`config.mk`:
```
export PLATFORM = asap7
export DESIGN_NAME = mips_trace_capture
export DESIGN_NICKNAME = d
export VERILOG_FILES = /design/src/rtl/mips_trace_capture.sv
export SDC_FILE = /design/constraint.sdc
export NUM_CORES = 2
export LEC_CHECK = 0
export BUFFER_PORTS_ARGS = -buffer_cell BUFx2_ASAP7_75t_R
export CORE_MARGIN = 3
export CORE_UTILIZATION = 50
export CORNER = WC
export DETAILED_ROUTE_END_ITERATION = 6
export HOLD_SLACK_MARGIN = 10.0
export PLACE_DENSITY = 0.72
export REMOVE_ABC_BUFFERS = 1
export SYNTH_ARGS = -nofsm -noshare
export SYNTH_HDL_FRONTEND = slang
export SYNTH_SLANG_ARGS = --single-unit
```
`constraint.sdc`:
```
# times in ps, capacitances in fF
create_clock -name clk -period 710 [get_ports clk]
set_input_delay 71 -clock clk [delete_from_list [all_inputs] [get_ports clk]]
set_output_delay 71 -clock clk [all_outputs]
set_load 3 [all_outputs]
```
`src/rtl/mips_trace_capture.sv`:
```
// Instruction-trace capture for iitk_mini_mips.
// Circular buffer with armed trigger, post-trigger count and oldest-first readout.
module mips_trace_capture #(
    parameter int ADDR_W = 32,
    parameter int DATA_W = 32,
    parameter int NCH    = 4,
    parameter int DEPTH  = 16,
    localparam int PW    = $clog2(DEPTH)
) (
    input  logic                  clk,
    input  logic                  reset,
    input  logic                  valid_in,
    input  logic [ADDR_W-1:0]     pc_in,
    input  logic [31:0]           instr_in,
    input  logic [NCH*DATA_W-1:0] ch_in,
    input  logic                  arm,
    input  logic [1:0]            trig_mode,
    input  logic [ADDR_W-1:0]     trig_pc,
    input  logic [31:0]           trig_instr,
    input  logic                  trig_ext,
    input  logic [PW-1:0]         post_cnt,
    input  logic                  rd_en,
    output logic                  rd_valid,
    output logic [ADDR_W-1:0]     rd_pc,
    output logic [31:0]           rd_instr,
    output logic [NCH*DATA_W-1:0] rd_ch,
    output logic                  rd_last,
    output logic                  armed,
    output logic                  triggered,
    output logic                  done,
    output logic [PW:0]           count,
    output logic [PW-1:0]         trig_pos
);

    typedef enum logic [1:0] {
        S_IDLE,
        S_ARMED,
        S_POST,
        S_DONE
    } state_t;

    localparam logic [PW:0] FULL = (PW+1)'(DEPTH);

    state_t state_q, state_d;

    logic [PW-1:0] wptr;
    logic [PW:0]   rptr;
    logic [PW-1:0] rem_q;
    logic [PW-1:0] post_q;
    logic          hit;
    logic          wr;
    logic          rd_ok;
    logic [PW-1:0] oldest;
    logic [PW-1:0] rd_idx;

    logic [ADDR_W-1:0]     pc_mem    [DEPTH];
    logic [31:0]           instr_mem [DEPTH];
    logic [NCH*DATA_W-1:0] ch_mem    [DEPTH];

    // Trigger condition for the sample currently presented
    always_comb begin
        hit = 1'b0;
        unique case (trig_mode)
            2'd0: hit = 1'b1;
            2'd1: hit = (pc_in == trig_pc);
            2'd2: hit = (instr_in == trig_instr);
            2'd3: hit = trig_ext;
        endcase
    end

    assign wr     = !arm && valid_in &&
                    (state_q == S_ARMED || state_q == S_POST);
    assign rd_ok  = !arm && rd_en && (state_q == S_DONE) && (rptr < count);
    assign oldest = (count == FULL) ? wptr : '0;
    assign rd_idx = oldest + rptr[PW-1:0];

    // Next-state logic; arm overrides every state
    always_comb begin
        state_d = state_q;
        if (arm) begin
            state_d = S_ARMED;
        end else begin
            unique case (state_q)
                S_IDLE:  state_d = S_IDLE;
                S_ARMED: begin
                    if (valid_in && hit)
                        state_d = (post_cnt == '0) ? S_DONE : S_POST;
                end
                S_POST: begin
                    if (valid_in && rem_q == PW'(1))
                        state_d = S_DONE;
                end
                S_DONE:  state_d = S_DONE;
            endcase
        end
    end

    // State, flags, pointers and post-trigger bookkeeping
    always_ff @(posedge clk) begin
        if (!reset) begin
            state_q   <= S_IDLE;
            armed     <= 1'b0;
            triggered <= 1'b0;
            done      <= 1'b0;
            wptr      <= '0;
            rptr      <= '0;
            count     <= '0;
            rem_q     <= '0;
            post_q    <= '0;
        end else begin
            state_q   <= state_d;
            armed     <= (state_d == S_ARMED);
            triggered <= (state_d == S_POST) || (state_d == S_DONE);
            done      <= (state_d == S_DONE);
            if (arm) begin
                wptr  <= '0;
                rptr  <= '0;
                count <= '0;
            end else begin
                if (wr) begin
                    wptr <= wptr + PW'(1);
                    if (count != FULL)
                        count <= count + (PW+1)'(1);
                    if (state_q == S_ARMED && hit) begin
                        post_q <= post_cnt;
                        rem_q  <= post_cnt;
                    end else if (state_q == S_POST) begin
                        rem_q <= rem_q - PW'(1);
                    end
                end
                if (rd_ok)
                    rptr <= rptr + (PW+1)'(1);
            end
        end
    end

    // Buffer storage; contents survive reset by design
    always_ff @(posedge clk) begin
        if (wr) begin
            pc_mem[wptr]    <= pc_in;
            instr_mem[wptr] <= instr_in;
            ch_mem[wptr]    <= ch_in;
        end
    end

    // Registered read port, one entry per rd_en
    always_ff @(posedge clk) begin
        if (!reset) begin
            rd_valid <= 1'b0;
            rd_last  <= 1'b0;
            rd_pc    <= '0;
            rd_instr <= '0;
            rd_ch    <= '0;
        end else if (rd_ok) begin
            rd_valid <= 1'b1;
            rd_last  <= (rptr == count - (PW+1)'(1));
            rd_pc    <= pc_mem[rd_idx];
            rd_instr <= instr_mem[rd_idx];
            rd_ch    <= ch_mem[rd_idx];
        end else begin
            rd_valid <= 1'b0;
            rd_last  <= 1'b0;
        end
    end

    assign trig_pos = done ? (count[PW-1:0] - PW'(1) - post_q) : '0;

endmodule

```
`asap7_excerpts/config.mk`:
```
# Excerpt of asap7/config.mk
# A value set with ?= is a default, which the design's own settings replace.
export DONT_USE_CELLS          = *x1p*_ASAP7* *xp*_ASAP7*
export DONT_USE_CELLS          += SDF* ICG*
export PLACE_DENSITY ?= 0.60
export MIN_ROUTING_LAYER       ?= M2
export MIN_CLK_ROUTING_LAYER   ?= M4
export MAX_ROUTING_LAYER       ?= M7
```
`asap7_excerpts/tech.lef`:
```
# Excerpt of asap7/lef/asap7_tech_1x_201209.lef
LAYER M1
  TYPE ROUTING ;
  DIRECTION VERTICAL ;
  PITCH 0.036 ;
  WIDTH 0.018 ;
END M1
LAYER M2
  TYPE ROUTING ;
  DIRECTION HORIZONTAL ;
  WIDTH 0.018 ;
  PITCH 0.045 0.036 ;
END M2
LAYER M3
  TYPE ROUTING ;
  DIRECTION VERTICAL ;
  PITCH 0.036 ;
  WIDTH 0.018 ;
END M3
LAYER M4
  TYPE ROUTING ;
  DIRECTION HORIZONTAL ;
  PITCH 0.048 ;
  WIDTH 0.024 ;
END M4
LAYER M5
  TYPE ROUTING ;
  DIRECTION VERTICAL ;
  PITCH 0.048 ;
  WIDTH 0.024 ;
END M5
LAYER M6
  TYPE ROUTING ;
  DIRECTION HORIZONTAL ;
  PITCH 0.064 ;
  WIDTH 0.032 ;
END M6
LAYER M7
  TYPE ROUTING ;
  DIRECTION VERTICAL ;
  PITCH 0.064 ;
  WIDTH 0.032 ;
  TYPE ROUTING ;
  DIRECTION VERTICAL ;
END M7
# Excerpt of asap7/lef/asap7sc7p5t_28_R_1x_220121a.lef
SITE asap7sc7p5t
  CLASS CORE ;
  SIZE 0.054 BY 0.270 ;
END asap7sc7p5t
```
`asap7_excerpts/setRC.tcl`:
```
# Excerpt of asap7/setRC.tcl
# kohm/um and fF/um, for estimates until the routed wires are extracted.
set_layer_rc -layer M2 -resistance 4.62311E-02 -capacitance 1.84542E-01
set_layer_rc -layer M3 -resistance 3.63251E-02 -capacitance 1.53955E-01
set_layer_rc -layer M4 -resistance 2.03083E-02 -capacitance 1.89434E-01
set_layer_rc -layer M5 -resistance 1.93005E-02 -capacitance 1.71593E-01
set_layer_rc -layer M6 -resistance 1.18619E-02 -capacitance 1.76146E-01
set_layer_rc -layer M7 -resistance 1.25311E-02 -capacitance 1.47030E-01
set_wire_rc -signal -resistance 3.23151E-02 -capacitance 1.73323E-01
set_wire_rc -clock -resistance 5.13971E-02 -capacitance 1.44549E-01
```
`asap7_excerpts/cells.lib`:
```
/* Parts of the Liberty data used for synthesis and timing (excerpt, values as in the source).
   Cells: for some kinds of gate, the type with the most instances after synthesis. It also covers
   part of the worst setup path after layout. Some of that path's arcs have their delay table, in
   full. Units and nominal conditions, the same in each file, are given once. Other cells,
   attributes and tables are omitted. */
/* asap7/lib/NLDM/asap7sc7p5t_AO_RVT_SS_nldm_211120.lib.gz */
library (asap7sc7p5t_AO_RVT_SS_nldm_211120) {
  delay_model : table_lookup;
  capacitive_load_unit (1,ff);
  leakage_power_unit : "1pW";
  time_unit : "1ps";
  voltage_unit : "1V";
  nom_temperature : 100;
  nom_voltage : 0.63;
  operating_conditions (PVT_0P63V_100C) {
    process : 1;
    temperature : 100;
    voltage : 0.63;
  }
  cell (AO21x1_ASAP7_75t_R) {
    area : 0.08748;
    leakage_power () {
      value : 1595.57;
    }
    pin (Y) {
      direction : output;
      function : "(A1 * A2) + (B)";
    }
    pin (A1) {
      direction : input;
      capacitance : 0.514506;
    }
    pin (A2) {
      direction : input;
      capacitance : 0.528252;
    }
    pin (B) {
      direction : input;
      capacitance : 0.529141;
    }
  }
}
/* asap7/lib/NLDM/asap7sc7p5t_INVBUF_RVT_SS_nldm_220122.lib.gz */
library (asap7sc7p5t_INVBUF_RVT_SS_nldm_211120) {
  lu_table_template (delay_template_7x7_x1) {
    variable_1 : input_net_transition;
    variable_2 : total_output_net_capacitance;
  }
  cell (BUFx2_ASAP7_75t_R) {
    area : 0.0729;
    leakage_power () {
      value : 1885.9;
    }
    pin (Y) {
      direction : output;
      function : "A";
    }
    pin (A) {
      direction : input;
      capacitance : 0.5065;
    }
  }
  cell (INVx2_ASAP7_75t_R) {
    area : 0.05832;
    pin (Y) {
      direction : output;
      function : "!A";
      timing () {
        related_pin : "A";
        timing_sense : negative_unate;
        timing_type : combinational;
        cell_rise (delay_template_7x7_x1) {
          index_1 ("5, 10, 20, 40, 80, 160, 320");
          index_2 ("1.44, 2.88, 5.76, 11.52, 23.04, 46.08, 92.16");
          values ( \
            "9.24584, 13.9292, 23.2217, 41.7422, 78.5059, 152.194, 299.513", \
            "10.9434, 15.7006, 24.985, 43.476, 80.2601, 153.899, 301.223", \
            "14.43, 19.3887, 28.6687, 47.0249, 83.9176, 157.628, 304.745", \
            "19.1038, 26.0429, 36.1645, 54.5015, 91.3986, 164.954, 312.827", \
            "25.2373, 34.8508, 49.1032, 69.9361, 106.631, 179.957, 326.987", \
            "33.0349, 46.119, 65.9546, 95.3076, 137.415, 210.504, 357.275", \
            "42.7588, 60.8245, 88.3944, 128.872, 187.182, 271.311, 419" \
          );
        }
      }
    }
    pin (A) {
      direction : input;
      capacitance : 1.10936;
    }
  }
}
/* asap7/lib/NLDM/asap7sc7p5t_SEQ_RVT_SS_nldm_220123.lib */
library (asap7sc7p5t_SEQ_RVT_SS_nldm_220123) {
  cell (DFFHQNx1_ASAP7_75t_R) {
    area : 0.2916;
    leakage_power () {
      value : 3148.24;
    }
    pin (QN) {
      direction : output;
      function : "IQN";
    }
    pin (CLK) {
      direction : input;
      capacitance : 0.446638;
    }
    pin (D) {
      direction : input;
      capacitance : 0.524726;
    }
    ff (IQN,IQNN) {
      clocked_on : "CLK";
      next_state : "!D";
    }
  }
}
/* asap7/lib/NLDM/asap7sc7p5t_SIMPLE_RVT_SS_nldm_211120.lib.gz */
library (asap7sc7p5t_SIMPLE_RVT_SS_nldm_211120) {
  lu_table_template (delay_template_7x7_x1) {
    variable_1 : input_net_transition;
    variable_2 : total_output_net_capacitance;
  }
  cell (NOR2x1_ASAP7_75t_R) {
    area : 0.08748;
    leakage_power () {
      value : 1352.53;
    }
    pin (Y) {
      direction : output;
      function : "(!A * !B)";
    }
    pin (A) {
      direction : input;
      capacitance : 0.940205;
    }
    pin (B) {
      direction : input;
      capacitance : 0.955654;
    }
  }
  cell (OR3x1_ASAP7_75t_R) {
    area : 0.08748;
    pin (Y) {
      direction : output;
      function : "(A) + (B) + (C)";
      timing () {
        related_pin : "A";
        timing_sense : positive_unate;
        timing_type : combinational;
        cell_fall (delay_template_7x7_x1) {
          index_1 ("5, 10, 20, 40, 80, 160, 320");
          index_2 ("0.72, 1.44, 2.88, 5.76, 11.52, 23.04, 46.08");
          values ( \
            "40.2782, 45.7847, 54.8203, 70.3233, 98.9317, 154.837, 266.233", \
            "41.0128, 46.5391, 55.5728, 71.062, 99.6926, 155.596, 266.997", \
            "43.2267, 48.7517, 57.772, 73.2835, 101.901, 157.831, 269.216", \
            "48.7704, 54.2611, 63.2867, 78.7947, 107.433, 163.352, 274.741", \
            "58.1873, 64.1409, 73.3708, 89.0467, 117.685, 173.83, 285.179", \
            "71.2779, 77.2032, 86.6937, 102.781, 132.016, 187.896, 299.295", \
            "89.822, 96.1613, 106.068, 122.492, 151.865, 208.502, 320.693" \
          );
        }
      }
    }
    pin (A) {
      direction : input;
      capacitance : 0.549179;
    }
    pin (B) {
      direction : input;
      capacitance : 0.510903;
    }
    pin (C) {
      direction : input;
      capacitance : 0.511424;
    }
  }
}
```
The excerpt's cells in the synthesized netlist
{ "synth_cells_by_type": {"columns": ["cell", "count", "total_area_um2"], "rows": [
  ["AO21x1", 3894, 340.647],
  ["DFFHQNx1", 3292, 959.947],
  ["NOR2x1", 2714, 237.421],
  ["BUFx2", 1591, 115.984],
  ["OR3x1", 397, 34.730],
  ["types not in the excerpt (38)", 4969, 483.094],
  ["all cells", 16857, 2171.822]
]} }

Slew, load and delay along the final worst setup path
With extracted wires. A load is pins plus wire; the timer also models wire resistance, so a delay can differ from the table's value at that load.
{ "layout_launch": {"kind": "flip-flop to flip-flop", "launch_clock_arrival_ps": 175.1} }
{ "layout_path_arcs": {"columns": ["cell", "arc", "edges", "wire_delay_in_ps", "input_slew_ps", "fanout", "load_cap_fF", "arc_delay_ps"], "rows": [
  ["DFFHQNx1", "CLK->QN", "rise->rise", 0.0, 22.9, 2, 1.20, 80.4],
  ["AND4x2", "D->Y", "rise->rise", 0.1, 34.9, 2, 2.70, 64.1],
  ["NAND2x1", "A->Y", "rise->fall", 0.5, 35.6, 2, 1.42, 21.3],
  ["OR3x1", "A->Y", "fall->fall", 0.1, 23.1, 1, 1.47, 49.7],
  ["INVx2", "A->Y", "fall->rise", 0.2, 26.6, 1, 1.73, 17.1],
  ["FAx1", "A->CON", "rise->fall", 0.1, 19.7, 1, 2.48, 40.8],
  ["FAx1", "B->CON", "fall->rise", 0.5, 67.1, 1, 0.91, 51.6],
  ["XNOR2x2", "B->Y", "rise->fall", 0.1, 67.8, 2, 2.11, 69.2],
  ["XNOR2x2", "A->Y", "fall->fall", 0.3, 23.7, 3, 4.44, 55.6],
  ["BUFx6f", "A->Y", "fall->fall", 0.2, 35.5, 5, 12.37, 42.2],
  ["BUFx12f", "A->Y", "fall->fall", 2.4, 31.5, 3, 7.80, 33.4],
  ["BUFx12f", "A->Y", "fall->fall", 2.3, 17.6, 10, 9.84, 29.2],
  ["OA211x2", "B->Y", "fall->fall", 4.7, 23.3, 1, 0.61, 55.2],
  ["AO21x1", "B->Y", "fall->fall", 0.0, 20.2, 1, 0.63, 34.3],
  ["AO222x2", "B2->Y", "fall->fall", 0.1, 15.2, 1, 1.05, 64.8],
  ["NOR2x1", "B->Y", "fall->rise", 0.1, 24.7, 1, 0.61, 16.7]
]} }
{ "layout_path_end": {"t_arrival_ps": 912.3, "required_ps": 855.7, "setup_slack_ps": -56.6} }

==> metrics <==
outcome finished, violations left; failing checks setup timing; reg2reg start count[3]; placed instance count 17100; Post-synth top cells 3894 x AO21x1, 3292 x DFFHQNx1, 2714 x NOR2x1; Netlist cell types 43; switching share of power 0.208; Port Buffers 473; WL M4 7070 um; n_diodes 0; final hold vios 0; post-synth top area share 0.442; drt total wl 56800 um; M2 Wirelength 21300 um; Worst-path clk slew 23 ps; RSZ-0062 raised after global routing yes; flip-flop and latch area 960 um2; fin worst setup slack -56.6 ps; Setup Crit Path Kind reg2reg; synth top area cells DFFHQNx1 44%, AO21x1 16%, NOR2x1 11%; Gate power share 0.075; YS warnings 1; CTS tree done; switching power 1.95 mW; drt via density 8.49; first-pass GRT wire length 81700 um; worst-path cell chain AND4x2, NAND2x1, OR3x1, INVx2, FAx1, FAx1, XNOR2x2, XNOR2x2, BUFx6f, BUFx12f, BUFx12f, OA211x2, AO21x1, AO222x2, NOR2x1; drt drc 0; ys flop type DFFHQNx1; Synth Instances 16900; grt ovf 0; average size of a mapped cell 0.129 um2; post-synthesis cell area 0.00217 mm2; H-Tree Depth 4; Hold/Removal Path Class in2reg; share of power burned in registers 0.497; Multi-input gate area 0.00105 mm2; Int Pwr 7.37 mW; dpl cell area 0.00218 mm2; area growth from synthesis to layout 8.57%; async set-or-reset flop fraction in the synthesized netlist 0; die width 71.9 um; final count of negative-setup-slack endpoints 186; most frequent cell after synthesis AO21x1; worst hold stages 3; Util after Layout 0.546; Die ar. 0.00517 mm2; # rows 243; Final ANT Viol Nets 0; initial core utilization 0.502; Worst R2R Setup Slack -57 ps; FF+latch count, synth 3292; Pwr per Cell Area 3960 mW/mm2; Max stage delay on crit path 80 ps; final worst path period share 1.08; 1st-pass router iterations 6; routability cong. 0.579; kind of end point of the critical path flop; overall power 9.35 mW; sequential cell area fraction in the yosys report 0.442; share of layout cells above drive strength 1 0.246; end of the worst hold path instr_mem[2][29]; wire per inst 3.11 um; crit-path max FO 10; Clk pwr share 0.428; Core ar. 0.00432 mm2; Worst Clk Skew 20.8 ps; Max-cap violations 0; M3 WL 26900 um; fin nets 17600; Root Driver BUFx16f; CP Data Required Time 856 ps; area leader, netlist DFFHQNx1; clock sinks 3292; CTS Buf Count 185; overall routing resource usage 0.125; Worst EP arrival 912 ps; hpwl dp 36400 um; Worst-Margin Slew 256 ps; Worst Hold Margin 36.0 ps; max_slew headroom 0.200; I/O pin count 474; DRT iter0 DRCs 3914; fin area 0.00236 mm2; Pleak 33300 nW; CP max-delay cell DFFHQNx1; worst skew pair latency 183 ps; delay-heaviest family, CP compound AO/OA/AOI/OAI gates; hold_sp instr_in[29]; FILL cells 21600; VDD IR max 3.11 mV; Max Root-Sink Buffers 4; Buf+Inv Stages, Crit Path 4; largest net degree at the start of global routing 76; vias in the first global route 133000; Final Critical Period 767 ps; Slew Limit Fails 0; f_max 1300 MHz; via count 155000; Worst R2R End rd_ch[55]; Non-Filler Instances 18200; Startpoint Class flop; Die Y 71.9 um; FF-to-FF path depth 15
==> state kept, by name (all words and copies together) (netlist names), 4 cells and up <==
signal,flops
ch_mem,2048
instr_mem,512
pc_mem,512
rd_ch,128
rd_instr,32
rd_pc,32
count,5
rptr,5
post_q,4
rem_q,4
wptr,4
==> placed cells by master, fill, tap and decap left out, types with 89 or more instances in the layout <==
| master | Yosys | layout |
|---|---|---|
| BUFx6f | 15 | 281 |
| BUFx2 | 1591 | 1542 |
| AND3x1 | 658 | 648 |
| BUFx3 | 157 | 131 |
| OR4x1 | 89 | 89 |
| NAND2x1 | 892 | 890 |
| OA21x2 | 581 | 581 |
| AO21x1 | 3894 | 3894 |
| OAI21x1 | 193 | 193 |
| OR2x2 | 96 | 96 |
| AOI211x1 | 165 | 165 |
| BUFx24 | 0 | 179 |
| NOR2x1 | 2714 | 2713 |
| DFFHQNx1 | 3292 | 3292 |
| OA211x2 | 884 | 884 |
| INVx1 | 715 | 709 |
| OR3x1 | 397 | 397 |
==> cell type report <==
type                    instances  share of cell area
repair buffers               2085              0.0820
clock buffers                 304              0.0416
repair inverters                1           0.0000371
multi-input cells           11100               0.444
inverters                     715              0.0134
clock inverters                33             0.00261
well taps                     731             0.00904
flip-flops and latches       3292               0.407
==> worst register-to-register path, stage by stage, from the launching register on <==
cell	delay, ps
DFFHQNx1	80
AND4x2	64
NAND2x1	22
OR3x1	50
INVx2	17
FAx1	41
FAx1	52
XNOR2x2	69
XNOR2x2	56
BUFx6f	42
BUFx12f	36
BUFx12f	31
OA211x2	60
AO21x1	34
AO222x2	65
NOR2x1	17
==> metal layers <==
| metal | part of all wire | global-route usage | vias to the layer above |
|---|---|---|---|
| M5 | 0.025 | 0.0204 | 6 |
| M4 | 0.12 | 0.0320 | 803 |
| M3 | 0.47 | 0.251 | 10100 |
| M1 | - | - | 58000 |
| M7 | 0 | 0 | - |
| M6 | 0.00011 | 0 | 0 |
| M2 | 0.38 | 0.301 | 85800 |
==> how the worst max path moves through the flow <==
stage,startpoint,to,slack [ps],cells after the start
after global placement,count[0],rd_pc[13],-83,15
after floorplan,count[0],rd_ch[106],-22274,9
after global routing,count[1],rd_ch[55],-78,15
after detailed placement,count[1],rd_pc[13],-83,15
after CTS,count[0],rd_ch[0],-52,14
final,count[3],rd_ch[55],-57,15
==> per-stage QoR <==
stage / TNS [ps] / setup slack [ps]
floorplan: -9357970 / -22274
global placement: -10291 / -83.2
detailed placement: -10913 / -83.3
CTS: -6938 / -51.9
global route: -11151 / -78.0
finish: -6669 / -56.6
==> power by group through the flow <==
stage          logic, mW  clock network [mW]  registers (mW)
2_1_floorplan      0.566                   0            4.78
3_3_place_gp       0.636                   0            4.78
3_5_place_dp       0.639                   0            4.78
4_1_cts            0.695                4.00            4.65
5_1_grt            0.734                4.13            4.65
6_report           0.701                4.00            4.65
==> what timing repair did <==
action | CTS | global route
setup buffers | 11 | 8
pin swaps | 110 | 115
endpoints found under the setup margin | 194 | 195
gates cloned | 21 | 12
endpoints found under the hold margin | 3061 | 0
hold buffers | 709 | 0
resized for setup | 243 | 111
==> logic make-up (layout without fill, tap and decap cells) <==
kind of cell	Yosys count	after routing	share of synthesized area
xor gates and xnor gates	65	65	0.00480
DFF	3292	3292	0.442
adders and majority gates	4	4	0.000376
and+or+nand+nor	4975	4976	0.202
buffers and inverters	2496	3138	0.0766
AOI/OAI and AO/OA	6025	6025	0.275
No activity file was read; power rests on OpenSTA's default activity.
